File: config.mk
export PLATFORM = ihp-sg13g2
export DESIGN_NAME = lut_decoder
export DESIGN_NICKNAME = d
export VERILOG_FILES = /design/src/rtl/lut_decoder.sv
export SDC_FILE = /design/constraint.sdc
export NUM_CORES = 1
export LEC_CHECK = 0
export ABC_AREA = 1
export BUFFER_PORTS_ARGS = -buffer_cell sg13g2_buf_2
export CORE_AREA = 18 18 81 84
export CTS_CLUSTER_SIZE = 4
export DETAILED_ROUTE_END_ITERATION = 8
export DIE_AREA = 0 0 99 102
export PLACE_DENSITY_LB_ADDON = 0.15
export SYNTH_ARGS = -nofsm -noshare
export SYNTH_HDL_FRONTEND = slang
export SYNTH_SLANG_ARGS = --single-unit
File: constraint.sdc
create_clock -name clk -period 3.35 [get_ports clk]
set_clock_uncertainty 0.2 [all_clocks]
set_input_delay 0.8375 -clock clk [delete_from_list [all_inputs] [get_ports clk]]
set_output_delay 0.8375 -clock clk [all_outputs]
set_load 0.02 [all_outputs]
File: src/rtl/lut_decoder.sv
// Purpose: majority-votes a triple-redundant 4-bit codeword and decodes it to a 3-bit address with error tracking.
// Latency: one cycle from input transfer to out_valid; output register holds under backpressure.
// Backpressure: in_ready follows the output slot (pass-through on out_ready) and drops while status is FAULT.
module lut_decoder #(
    parameter int CNT_W = 8
) (
    input  logic             clk,
    input  logic             rst_n,
    input  logic             in_valid,
    output logic             in_ready,
    input  logic [3:0]       code_a,
    input  logic [3:0]       code_b,
    input  logic [3:0]       code_c,
    output logic             out_valid,
    input  logic             out_ready,
    output logic [2:0]       out_addr,
    output logic             out_ambig,
    output logic             out_invalid,
    output logic             out_corrected,
    output logic [CNT_W-1:0] err_cnt,
    output logic [1:0]       status,
    input  logic             clr
);

    localparam logic [1:0] ST_NORMAL   = 2'b00;
    localparam logic [1:0] ST_DEGRADED = 2'b01;
    localparam logic [1:0] ST_FAULT    = 2'b10;

    logic [3:0] voted;
    logic       dec_corr;
    logic       dec_inval;
    logic       dec_amb;
    logic [2:0] dec_addr;
    logic       xfer_in;

    assign in_ready = (!out_valid || out_ready) && (status != ST_FAULT);
    assign xfer_in  = in_valid && in_ready;

    assign voted    = (code_a & code_b) | (code_a & code_c) | (code_b & code_c);
    assign dec_corr = (code_a != voted) || (code_b != voted) || (code_c != voted);

    always_comb begin
        dec_addr  = 3'b000;
        dec_amb   = 1'b0;
        dec_inval = 1'b0;
        case (voted)
            4'b0000: dec_addr = 3'b000;
            4'b1010: begin dec_addr = 3'b001; dec_amb = 1'b1; end
            4'b0110: dec_addr = 3'b011;
            4'b1001: dec_addr = 3'b100;
            4'b0101: begin dec_addr = 3'b101; dec_amb = 1'b1; end
            4'b1111: dec_addr = 3'b111;
            default: dec_inval = 1'b1;
        endcase
    end

    always_ff @(posedge clk or negedge rst_n) begin
        if (!rst_n) begin
            out_valid     <= 1'b0;
            out_addr      <= 3'b000;
            out_ambig     <= 1'b0;
            out_invalid   <= 1'b0;
            out_corrected <= 1'b0;
        end else if (xfer_in) begin
            out_valid     <= 1'b1;
            out_addr      <= dec_addr;
            out_ambig     <= dec_amb;
            out_invalid   <= dec_inval;
            out_corrected <= dec_corr;
        end else if (out_ready) begin
            out_valid     <= 1'b0;
        end
    end

    // clr outranks both the counter increment and any status transition
    always_ff @(posedge clk or negedge rst_n) begin
        if (!rst_n) begin
            err_cnt <= '0;
            status  <= ST_NORMAL;
        end else if (clr) begin
            err_cnt <= '0;
            status  <= ST_NORMAL;
        end else if (xfer_in) begin
            if ((dec_corr || dec_inval) && (err_cnt != {CNT_W{1'b1}}))
                err_cnt <= err_cnt + CNT_W'(1);
            if (dec_inval)
                status <= ST_FAULT;
            else if (dec_corr && status == ST_NORMAL)
                status <= ST_DEGRADED;
        end
    end

endmodule

==> results.py, run 1 <==
metrics = {
    "status": {
        "status": "finished, final reports clean",
    },
    "global_route": {
        "grt_pass1_vias": 1032,
        "overflow": 0,
        "antenna_found_initial": 0,
        "grt_pass1_wl_mm": 6.069,
        "grt.total_usage": 0.05538,
        "grt_max_degree": 9,
    },
    "sta": {
        "hold_viol": 0,
        "slew_headroom": 0.9124,
        "slew_viol_final": 0,
        "max_slew.worst_pin.slew_ns": 0.2197,
        "period_minus_slack_ns": 2.212,
        "fin_crit_sh": 0.6602,
        "fin_hold_ws_ns": 0.1015,
        "grt_setup_unrepaired": "no",
        "layout_setup_ws_ns": 1.138,
        "drv_fanout": 0,
        "tns_ns": 0,
        "finalSetupViolCount": 0,
        "fmax_ghz": 0.4521,
    },
    "logic_synthesis": {
        "ys_seq_area_frac": 0.4192,
        "syn_nets": 167,
        "syn_avg_cell_area_um2": 13.25,
        "yosys.cell_types.count": 19,
        "synth_top_cell_by_area": "dfrbpq_1",
        "ys_ff_latch": 17,
        "synth_warnings": 1,
        "synthCells": 150,
        "synth_top_area_share": 0.4192,
        "ys_top_cells_by_area": "dfrbpq_1, nand2_1, nand2_2, nor2_1, a21oi_1",
        "synth_area_um2": 1987,
    },
    "cts": {
        "cts_buffer_depth": 2,
        "cts_root_buffer": "buf_2",
        "clock_latency_ns": 0.20,
        "postCtsSetupBuffers": 0,
        "holdBufCountCts": 0,
        "cts.repair.resized": 0,
        "htreeDepth": 2,
        "cts_buffers": 5,
        "cts_tree": "done",
        "cts_sinks": 17,
        "cts.clk_slew.worst_paths_ns": 0.05,
    },
    "min_path": {
        "worstHoldEndpoint": "out_addr[2]",
        "worstHoldPathCells": 2,
        "hp-class": "flop to flop",
        "min_from": "out_addr[2]",
    },
    "setup_path": {
        "worstSetupPathType": "input port to primary output",
        "worstReg2RegEnd": "err_cnt[6]",
        "r2r-start": "err_cnt[0]",
        "critical_path.top_delay_family": "simple AND/OR/NAND/NOR gates",
        "r2r_cells": 13,
        "cp.arrival_ns": 1.17,
        "end_kind": "primary output",
        "path_buf_inv": 2,
        "cp_common_cell": "buf_2",
        "worst-path-max-fanout": 2,
        "critPathLaunchType": "input port",
        "slowest_stage": "buf_2",
        "slowest_delay_ns": 0.10,
        "r2r_setup_slack_ns": 1.79,
        "crit_chain": "buf_2, nand2b_1, and2_1, buf_2",
        "cp_data_required_time_ns": 2.31,
    },
    "floorplanning": {
        "dieArea_um2": 10100,
        "core_um2": 4010,
        "placementRows": 17,
        "taps": 0,
        "die_w_um": 99,
        "io_pins": 35,
        "die_h_um": 102,
        "initial_core_util": 0.4955,
    },
    "placed_design": {
        "place_ws_ns": 1.094,
        "portBuffers": 34,
        "dp_hpwl_mm": 3.187,
        "gp_congestion": 0.4898,
        "dpl.cell_count": 187,
    },
    "finish": {
        "stdcell_count": 195,
        "area.growth.synth_to_final_pct": 19.00,
        "n_fill_cell": 240,
        "antennaDiodeCount": 0,
        "fin_nets": 211,
        "drive_gt1_frac": 0.3385,
    },
    "power_and_ir_drop": {
        "p_leak_nw": 110.8,
        "power_density_nw_per_um2": 208.4,
        "peakVddDrop_uv": 1744,
    },
    "routing": {
        "drc": 0,
        "routed_wl_mm": 3.803,
        "wl_per_cell_um": 19.50,
        "drt_iter0_markers": 74,
        "postRouteAntennaNets": 0,
        "vias": 1028,
        "via_per_inst": 5.272,
        "drt_pass1_iterations": 4,
    },
    "run": {
        "drv_cap": 0,
    },
}
area by class of cell:
type	instances	area (um^2)	area share
timing repair buffer	40	352.0	0.1489
clock buffer	5	45.36	0.01919
multi-input combinational	119	1052	0.4451
clock inverter	3	16.33	0.006907
inverter	11	65.32	0.02763
sequential	17	832.8	0.3523
worst max-delay path by stage:
| stage | start | cells past startpoint | end | slack, ns |
|---|---|---|---|---|
| detailed placement | code_b[2] | 11 | err_cnt[6] | 1.09 |
| finish | out_ready | 4 | in_ready | 1.14 |
| global route | out_ready | 4 | in_ready | 1.11 |
| floorplan | out_ready | 2 | in_ready | 1.26 |
| global placement | out_ready | 4 | in_ready | 1.14 |
| CTS | out_ready | 4 | in_ready | 1.13 |
per-stage QoR:
step | cell area, um^2 | power, mW | util
2_1_floorplan | 1987 | 0.3766 | -
4_1_cts | 2364 | 0.4974 | 0.5896
6_report | 2364 | 0.4928 | 0.5896
5_1_grt | 2364 | 0.5194 | 0.5896
3_3_place_gp | 2302 | 0.4160 | 0.5742
3_5_place_dp | 2302 | 0.4186 | 0.5742
tightest hold or removal path, cell delays in order (launching register included):
cell,delay [ns]
dfrbpq_1,0.19
nand2_1,0.04
o21ai_1,0.04
cells by family (layout without fill, tap and decap cells):
family | Yosys count | count (layout) | synth area share
AND/OR/NAND/NOR | 100 | 100 | 0.4393
AO/OA/AOI/OAI | 19 | 19 | 0.09041
flip-flops | 17 | 17 | 0.4192
buffers and inverters | 14 | 59 | 0.05114
routing by layer:
metal	vias to the layer above	global-route usage	part of all wire	wire length, um
Metal5	-	0	0	0
Metal4	0	0	0.011	42
Metal3	16	0.08324	0.41	1544
Metal2	430	0.1443	0.58	2215
Metal1	582	-	-	-
Yosys cell counts (all sizes together):
| cell type | instances |
|---|---|
| a21o | 2 |
| a21oi | 14 |
| and2 | 1 |
| buf | 3 |
| dfrbpq | 17 |
| inv | 11 |
| nand2 | 47 |
| nand2b | 5 |
| nand3 | 10 |
| nor2 | 23 |
| nor2b | 4 |
| nor3 | 10 |
| o21ai | 3 |
registers in the layout, summed over array words and instances (netlist names):
register / flops
status: 2
out_ambig: 1
err_cnt: 8
out_valid: 1
out_addr: 3
out_invalid: 1
out_corrected: 1
placed cells by master (no fill, tap or decap):
| master | count |
|---|---|
| a21o_1 | 2 |
| a21oi_1 | 14 |
| and2_1 | 1 |
| buf_1 | 6 |
| buf_2 | 39 |
| dfrbpq_1 | 17 |
| inv_1 | 11 |
| inv_2 | 3 |
| nand2_1 | 33 |
| nand2_2 | 14 |
| nand2b_1 | 2 |
| nand2b_2 | 3 |
| nand3_1 | 10 |
| nor2_1 | 19 |
| nor2_2 | 4 |
| nor2b_1 | 1 |
| nor2b_2 | 3 |
| nor3_1 | 10 |
| o21ai_1 | 3 |
power breakdown:
group	internal [mW]	switching [mW]
logic	0.0403	0.0587
clock network	0.0323	0.0479
registers	0.303	0.0103
total	0.376	0.117
Note: power is estimated with default switching activity, not from simulation.
==> inputs of run 2 (changes only) <==
- ABC_AREA: 1 -> 0
- CORE_AREA: 18 18 81 84 -> not set
- CORE_MARGIN: not set -> 18
- CORE_UTILIZATION: not set -> 50
- DIE_AREA: 0 0 99 102 -> not set
- clock period: 3.35 -> 1.95 ns (I/O delays scaled with it)
==> results.py, run 2 <==
metrics = {
    "finish": {
        "largest_reg_flops": 8,
        "layout_common_cells": "buf_2, nand2_1, nand3_1",
        "antennaDiodeCount": 0,
        "area.sequential_um2": 832.8,
        "fin_area_um2": 2965,
        "layout_commonest_cell": "buf_2",
        "multi_input_area_um2": 1530,
        "n_fill_cell": 275,
        "area.growth.synth_to_final_pct": 18.84,
        "fin_nets": 247,
        "stdcell_count": 231,
        "regMostFlops": "err_cnt",
        "drive_gt1_frac": 0.2121,
        "utilization": 0.6218,
        "largestRegisters": "err_cnt: 8 flops, out_addr: 3 flops, status: 2 flops",
    },
    "floorplanning": {
        "taps": 0,
        "die_w_um": 106.6,
        "initial_core_util": 0.5232,
        "placementRows": 18,
        "core_um2": 4768,
        "io_pins": 35,
        "dieArea_um2": 11370,
        "die_h_um": 106.6,
    },
    "sta": {
        "tns_ns": 0,
        "fin_crit_sh": 0.8628,
        "fmax_ghz": 0.5944,
        "fin_hold_ws_ns": 0.1080,
        "grt_setup_unrepaired": "no",
        "slew_viol_final": 0,
        "slew_headroom": 0.9028,
        "hold_viol": 0,
        "drv_fanout": 0,
        "period_minus_slack_ns": 1.682,
        "layout_setup_ws_ns": 0.2676,
        "max_slew.worst_pin.slew_ns": 0.2438,
        "finalSetupViolCount": 0,
    },
    "routing": {
        "via_per_inst": 6.567,
        "wl_metal2_mm": 2.854,
        "wl_per_cell_um": 23.79,
        "routed-wl-metal4_um": 196,
        "drc": 0,
        "drt_iter0_markers": 59,
        "routed-wl-metal3_mm": 2.440,
        "vias": 1517,
        "drt_pass1_iterations": 4,
        "postRouteAntennaNets": 0,
        "routed_wl_mm": 5.495,
    },
    "power_and_ir_drop": {
        "p_sw_uw": 240.8,
        "power.total_uw": 969.1,
        "combPwrFrac": 0.237,
        "p_leak_nw": 124.0,
        "peakVddDrop_uv": 2631,
        "p_int_uw": 728.2,
        "clkPwrFrac": 0.186,
        "seqPwrFrac": 0.577,
        "power_density_nw_per_um2": 326.9,
        "sw_frac_of_total": 0.2485,
    },
    "setup_path": {
        "worstSetupPathType": "input port to flop",
        "end_kind": "flop",
        "cp.arrival_ns": 1.53,
        "worstReg2RegEnd": "err_cnt[1]",
        "critPathLaunch": "code_a[1]",
        "slowest_stage": "and4_1",
        "cp_common_cell": "buf_2",
        "r2r_cells": 6,
        "critPathLaunchType": "input port",
        "r2r_setup_slack_ns": 0.43,
        "worst-path-max-fanout": 8,
        "r2r-start": "err_cnt[0]",
        "slowest_delay_ns": 0.25,
        "cp_data_required_time_ns": 1.80,
        "cp-endpoint": "err_cnt[0]",
        "crit_chain": "buf_2, o21ai_1, and4_1, or4_1, buf_2, a21o_1, nand4_1",
    },
    "logic_synthesis": {
        "ys_top_cells_by_area": "dfrbpq_1, nand3_1, a21o_1, nand2_1, nand4_1",
        "synth_flop_cell": "dfrbpq_1",
        "synth_top_area_share": 0.3338,
        "syn_nets": 196,
        "synthCells": 179,
        "synth_top_cell_by_area": "dfrbpq_1",
        "ys_seq_area_frac": 0.3338,
        "ys_ff_latch": 17,
        "synth_area_um2": 2495,
        "yosysMostFrequentCell": "nand2_1",
        "synth_warnings": 1,
        "yosys.cell_types.count": 29,
        "synth.top_cells.by_count": "nand2_1, nand3_1, dfrbpq_1",
        "syn_avg_cell_area_um2": 13.94,
    },
    "cts": {
        "cts_buffer_depth": 2,
        "clock_latency_ns": 0.19,
        "htreeDepth": 2,
        "postCtsSetupBuffers": 0,
        "cts.repair.resized": 0,
        "cts_sinks": 17,
        "cts_buffers": 5,
        "cts_root_buffer": "buf_4",
        "cts.clk_slew.worst_paths_ns": 0.04,
        "cts_tree": "done",
        "holdBufCountCts": 0,
    },
    "global_route": {
        "antenna_found_initial": 0,
        "grt_pass1_vias": 1549,
        "grt_pass1_wl_mm": 9.216,
        "grt_max_degree": 9,
        "overflow": 0,
        "grt.total_usage": 0.07301,
    },
    "min_path": {
        "hp-class": "flop to flop",
    },
    "placed_design": {
        "place_ws_ns": 0.08950,
        "dp_hpwl_mm": 4.391,
        "portBuffers": 34,
        "post_dp_cell_area_um2": 2876,
        "gp_congestion": 0.5182,
        "dpl.cell_count": 223,
    },
    "run": {
        "drv_cap": 0,
    },
    "status": {
        "status": "finished, final reports clean",
    },
}
run 2: cell types whose count changed in the layout (fill, tap and decap cells not counted), sizes merged, moves of 10 or more:
cell,before,now
nand2,47,24
buf,45,59
nor2,23,6
nand4,0,10
nand3,10,20
a21o,2,14
run 2: kinds of logic (layout without fill, tap and decap cells):
family          after synthesis  after routing  share of synthesized area
simple gates                102            102                     0.4008
compound gates               37             37                     0.1592
flops                        17             17                     0.3338
buf+inv                      16             68                    0.05310
mux                           7              7                    0.05310
run 2: area by class of cell:
type                            instances  share of cell area
Clock inverter                          3            0.005508
Inverter                                6             0.01102
Sequential cell                        17              0.2809
Multi-Input combinational cell        146              0.5159
Timing Repair Buffer                   54              0.1622
Clock buffer                            5             0.02448
run 2: power by group through the flow:
stage / combinational (mW) / clock [mW] / sequential [mW]
2_1_floorplan: 0.119 / 0 / 0.582
3_3_place_gp: 0.225 / 0 / 0.563
3_5_place_dp: 0.230 / 0 / 0.565
4_1_cts: 0.231 / 0.185 / 0.560
5_1_grt: 0.255 / 0.203 / 0.564
6_report: 0.230 / 0.181 / 0.559
run 2: worst min-delay path by stage:
| stage | slack, ns | startpoint | cells after the start | end |
|---|---|---|---|---|
| 5_1_grt | 0.13 | out_addr[1] | 1 | out_addr[1] |
| 2_1_floorplan | 0.12 | out_ambig | 2 | out_ambig |
| 3_5_place_dp | 0.1 | out_addr[0] | 2 | out_addr[0] |
| 6_report | 0.11 | out_addr[0] | 2 | out_addr[0] |
| 4_1_cts | 0.11 | out_addr[0] | 2 | out_addr[0] |
| 3_3_place_gp | 0.08 | out_ambig | 2 | out_ambig |
run 2: metal layers:
layer   up-vias  share of wire  global-route usage
Metal1      776              -                   -
Metal2      690           0.52              0.1922
Metal3       49           0.44              0.1083
Metal4        2          0.036            0.002180
Metal5        -        0.00073                   0
run 2: worst max-delay path: cells and delay by family:
| kind | cells | cell delay (ns) |
|---|---|---|
| AND/OR/NAND/NOR | 3 | 0.57 |
| AO/OA/AOI/OAI | 2 | 0.26 |
| buffers and inverters | 2 | 0.22 |
==> inputs of run 3 (changes only) <==
- MAX_ROUTING_LAYER: not set -> Metal4
- SLEW_MARGIN: not set -> 10
==> results.py, run 3 (synthesized netlist as in run 2, its figures left out) <==
metrics = {
    "finish": {
        "drive_gt1_frac": 0.2121,
        "utilization": 0.6218,
        "layout_common_cells": "buf_2, nand2_1, nand3_1",
        "regMostFlops": "err_cnt",
        "layout_commonest_cell": "buf_2",
        "stdcell_count": 231,
        "largest_reg_flops": 8,
        "fin_nets": 247,
        "largestRegisters": "err_cnt: 8 flops, out_addr: 3 flops, status: 2 flops",
        "antennaDiodeCount": 0,
        "n_fill_cell": 275,
        "area.growth.synth_to_final_pct": 18.84,
    },
    "floorplanning": {
        "core_um2": 4768,
        "dieArea_um2": 11370,
        "die_h_um": 106.6,
        "initial_core_util": 0.5232,
        "die_w_um": 106.6,
        "placementRows": 18,
        "io_pins": 35,
        "taps": 0,
    },
    "global_route": {
        "grt_max_degree": 9,
        "grt_pass1_vias": 1558,
        "grt_pass1_wl_mm": 9.216,
        "overflow": 0,
        "antenna_found_initial": 0,
        "grt.total_usage": 0.1013,
    },
    "cts": {
        "postCtsSetupBuffers": 0,
        "cts_buffers": 5,
        "holdBufCountCts": 0,
        "cts_buffer_depth": 2,
        "cts.repair.resized": 0,
        "cts_root_buffer": "buf_4",
        "clock_latency_ns": 0.18,
        "htreeDepth": 2,
        "cts_tree": "done",
        "cts_sinks": 17,
        "cts.clk_slew.worst_paths_ns": 0.04,
    },
    "sta": {
        "tns_ns": 0,
        "drv_fanout": 0,
        "max_slew.worst_pin.slew_ns": 0.2455,
        "grt_setup_unrepaired": "no",
        "fmax_ghz": 0.5922,
        "finalSetupViolCount": 0,
        "period_minus_slack_ns": 1.689,
        "hold_viol": 0,
        "slew_viol_final": 0,
        "fin_crit_sh": 0.8659,
        "slew_headroom": 0.9021,
        "fin_hold_ws_ns": 0.1055,
    },
    "status": {
        "status": "finished, final reports clean",
    },
    "routing": {
        "drt_iter0_markers": 62,
        "postRouteAntennaNets": 0,
        "wl_metal2_mm": 2.777,
        "vias": 1518,
        "wl_per_cell_um": 23.73,
        "routed-wl-metal3_mm": 2.415,
        "via_per_inst": 6.571,
        "routed_wl_mm": 5.481,
        "drc": 0,
        "drt_pass1_iterations": 4,
        "routed-wl-metal4_um": 287,
    },
    "power_and_ir_drop": {
        "p_leak_nw": 124.0,
        "combPwrFrac": 0.237,
        "power_density_nw_per_um2": 326.5,
        "seqPwrFrac": 0.578,
        "peakVddDrop_uv": 2634,
        "power.total_uw": 967.9,
        "p_int_uw": 728.2,
        "sw_frac_of_total": 0.2475,
        "clkPwrFrac": 0.185,
        "p_sw_uw": 239.6,
    },
    "setup_path": {
        "worstSetupPathType": "input port to flop",
        "end_kind": "flop",
        "cp_data_required_time_ns": 1.80,
        "worst-path-max-fanout": 8,
        "critPathLaunchType": "input port",
        "r2r_cells": 6,
        "cp.arrival_ns": 1.54,
    },
    "min_path": {
        "hp-class": "flop to flop",
        "worstHoldPathCells": 2,
    },
    "placed_design": {
        "portBuffers": 34,
        "dp_hpwl_mm": 4.391,
        "dpl.cell_count": 223,
        "gp_congestion": 0.6446,
    },
    "run": {
        "drv_cap": 0,
    },
}
==> run 3: cell counts in the layout (fill, tap and decap cells not counted) <==
No cell type changed its count.
==> run 3: stage by stage <==
stage / instance area (um^2) / setup WS (ns)
2_1_floorplan: 2495 / 0.3104
3_3_place_gp: 2876 / 0.1305
3_5_place_dp: 2876 / 0.08950
4_1_cts: 2965 / 0.2866
5_1_grt: 2965 / 0.1603
6_report: 2965 / 0.2614
==> run 3: power groups by stage <==
stage / sequential (mW) / clock [mW] / combinational [mW]
3_3_place_gp: 0.563 / 0 / 0.225
5_1_grt: 0.564 / 0.203 / 0.255
6_report: 0.560 / 0.179 / 0.229
4_1_cts: 0.560 / 0.185 / 0.231
3_5_place_dp: 0.565 / 0 / 0.230
2_1_floorplan: 0.582 / 0 / 0.119
==> run 3: worst max-delay path, stage by stage <==
cell     delay [ns]
buf_2          0.07
o21ai_1        0.15
and4_1         0.25
or4_1          0.20
buf_1          0.14
a21o_1         0.13
nand4_1        0.11
==> run 3: layout make-up <==
type,count,area [um^2],share of cell area
clock buffer,5,72.58,0.02448
sequential,17,832.8,0.2809
inverter,6,32.66,0.01102
multi-input combinational,146,1530,0.5159
clock inverter,3,16.33,0.005508
timing repair buffer,54,480.8,0.1622
==> run 3: layer usage <==
| layer | vias up | global-route usage | share of wire |
|---|---|---|---|
| Metal2 | 675 | 0.1879 | 0.51 |
| Metal3 | 69 | 0.1106 | 0.44 |
| Metal1 | 774 | - | - |
| Metal5 | - | - | 0 |
| Metal4 | 0 | 0.002180 | 0.052 |
==> run 3: worst paths after layout <==
kind	from	slack (ns)	end
max	code_a[1]	0.26	err_cnt[5]
min	out_addr[0]	0.11	out_addr[0]
max reg2reg	err_cnt[0]	0.42	err_cnt[1]
min reg2reg	out_addr[0]	0.11	out_addr[0]
max in group asynchronous	rst_n	0.90	out_valid
min in group asynchronous	rst_n	0.36	err_cnt[4]
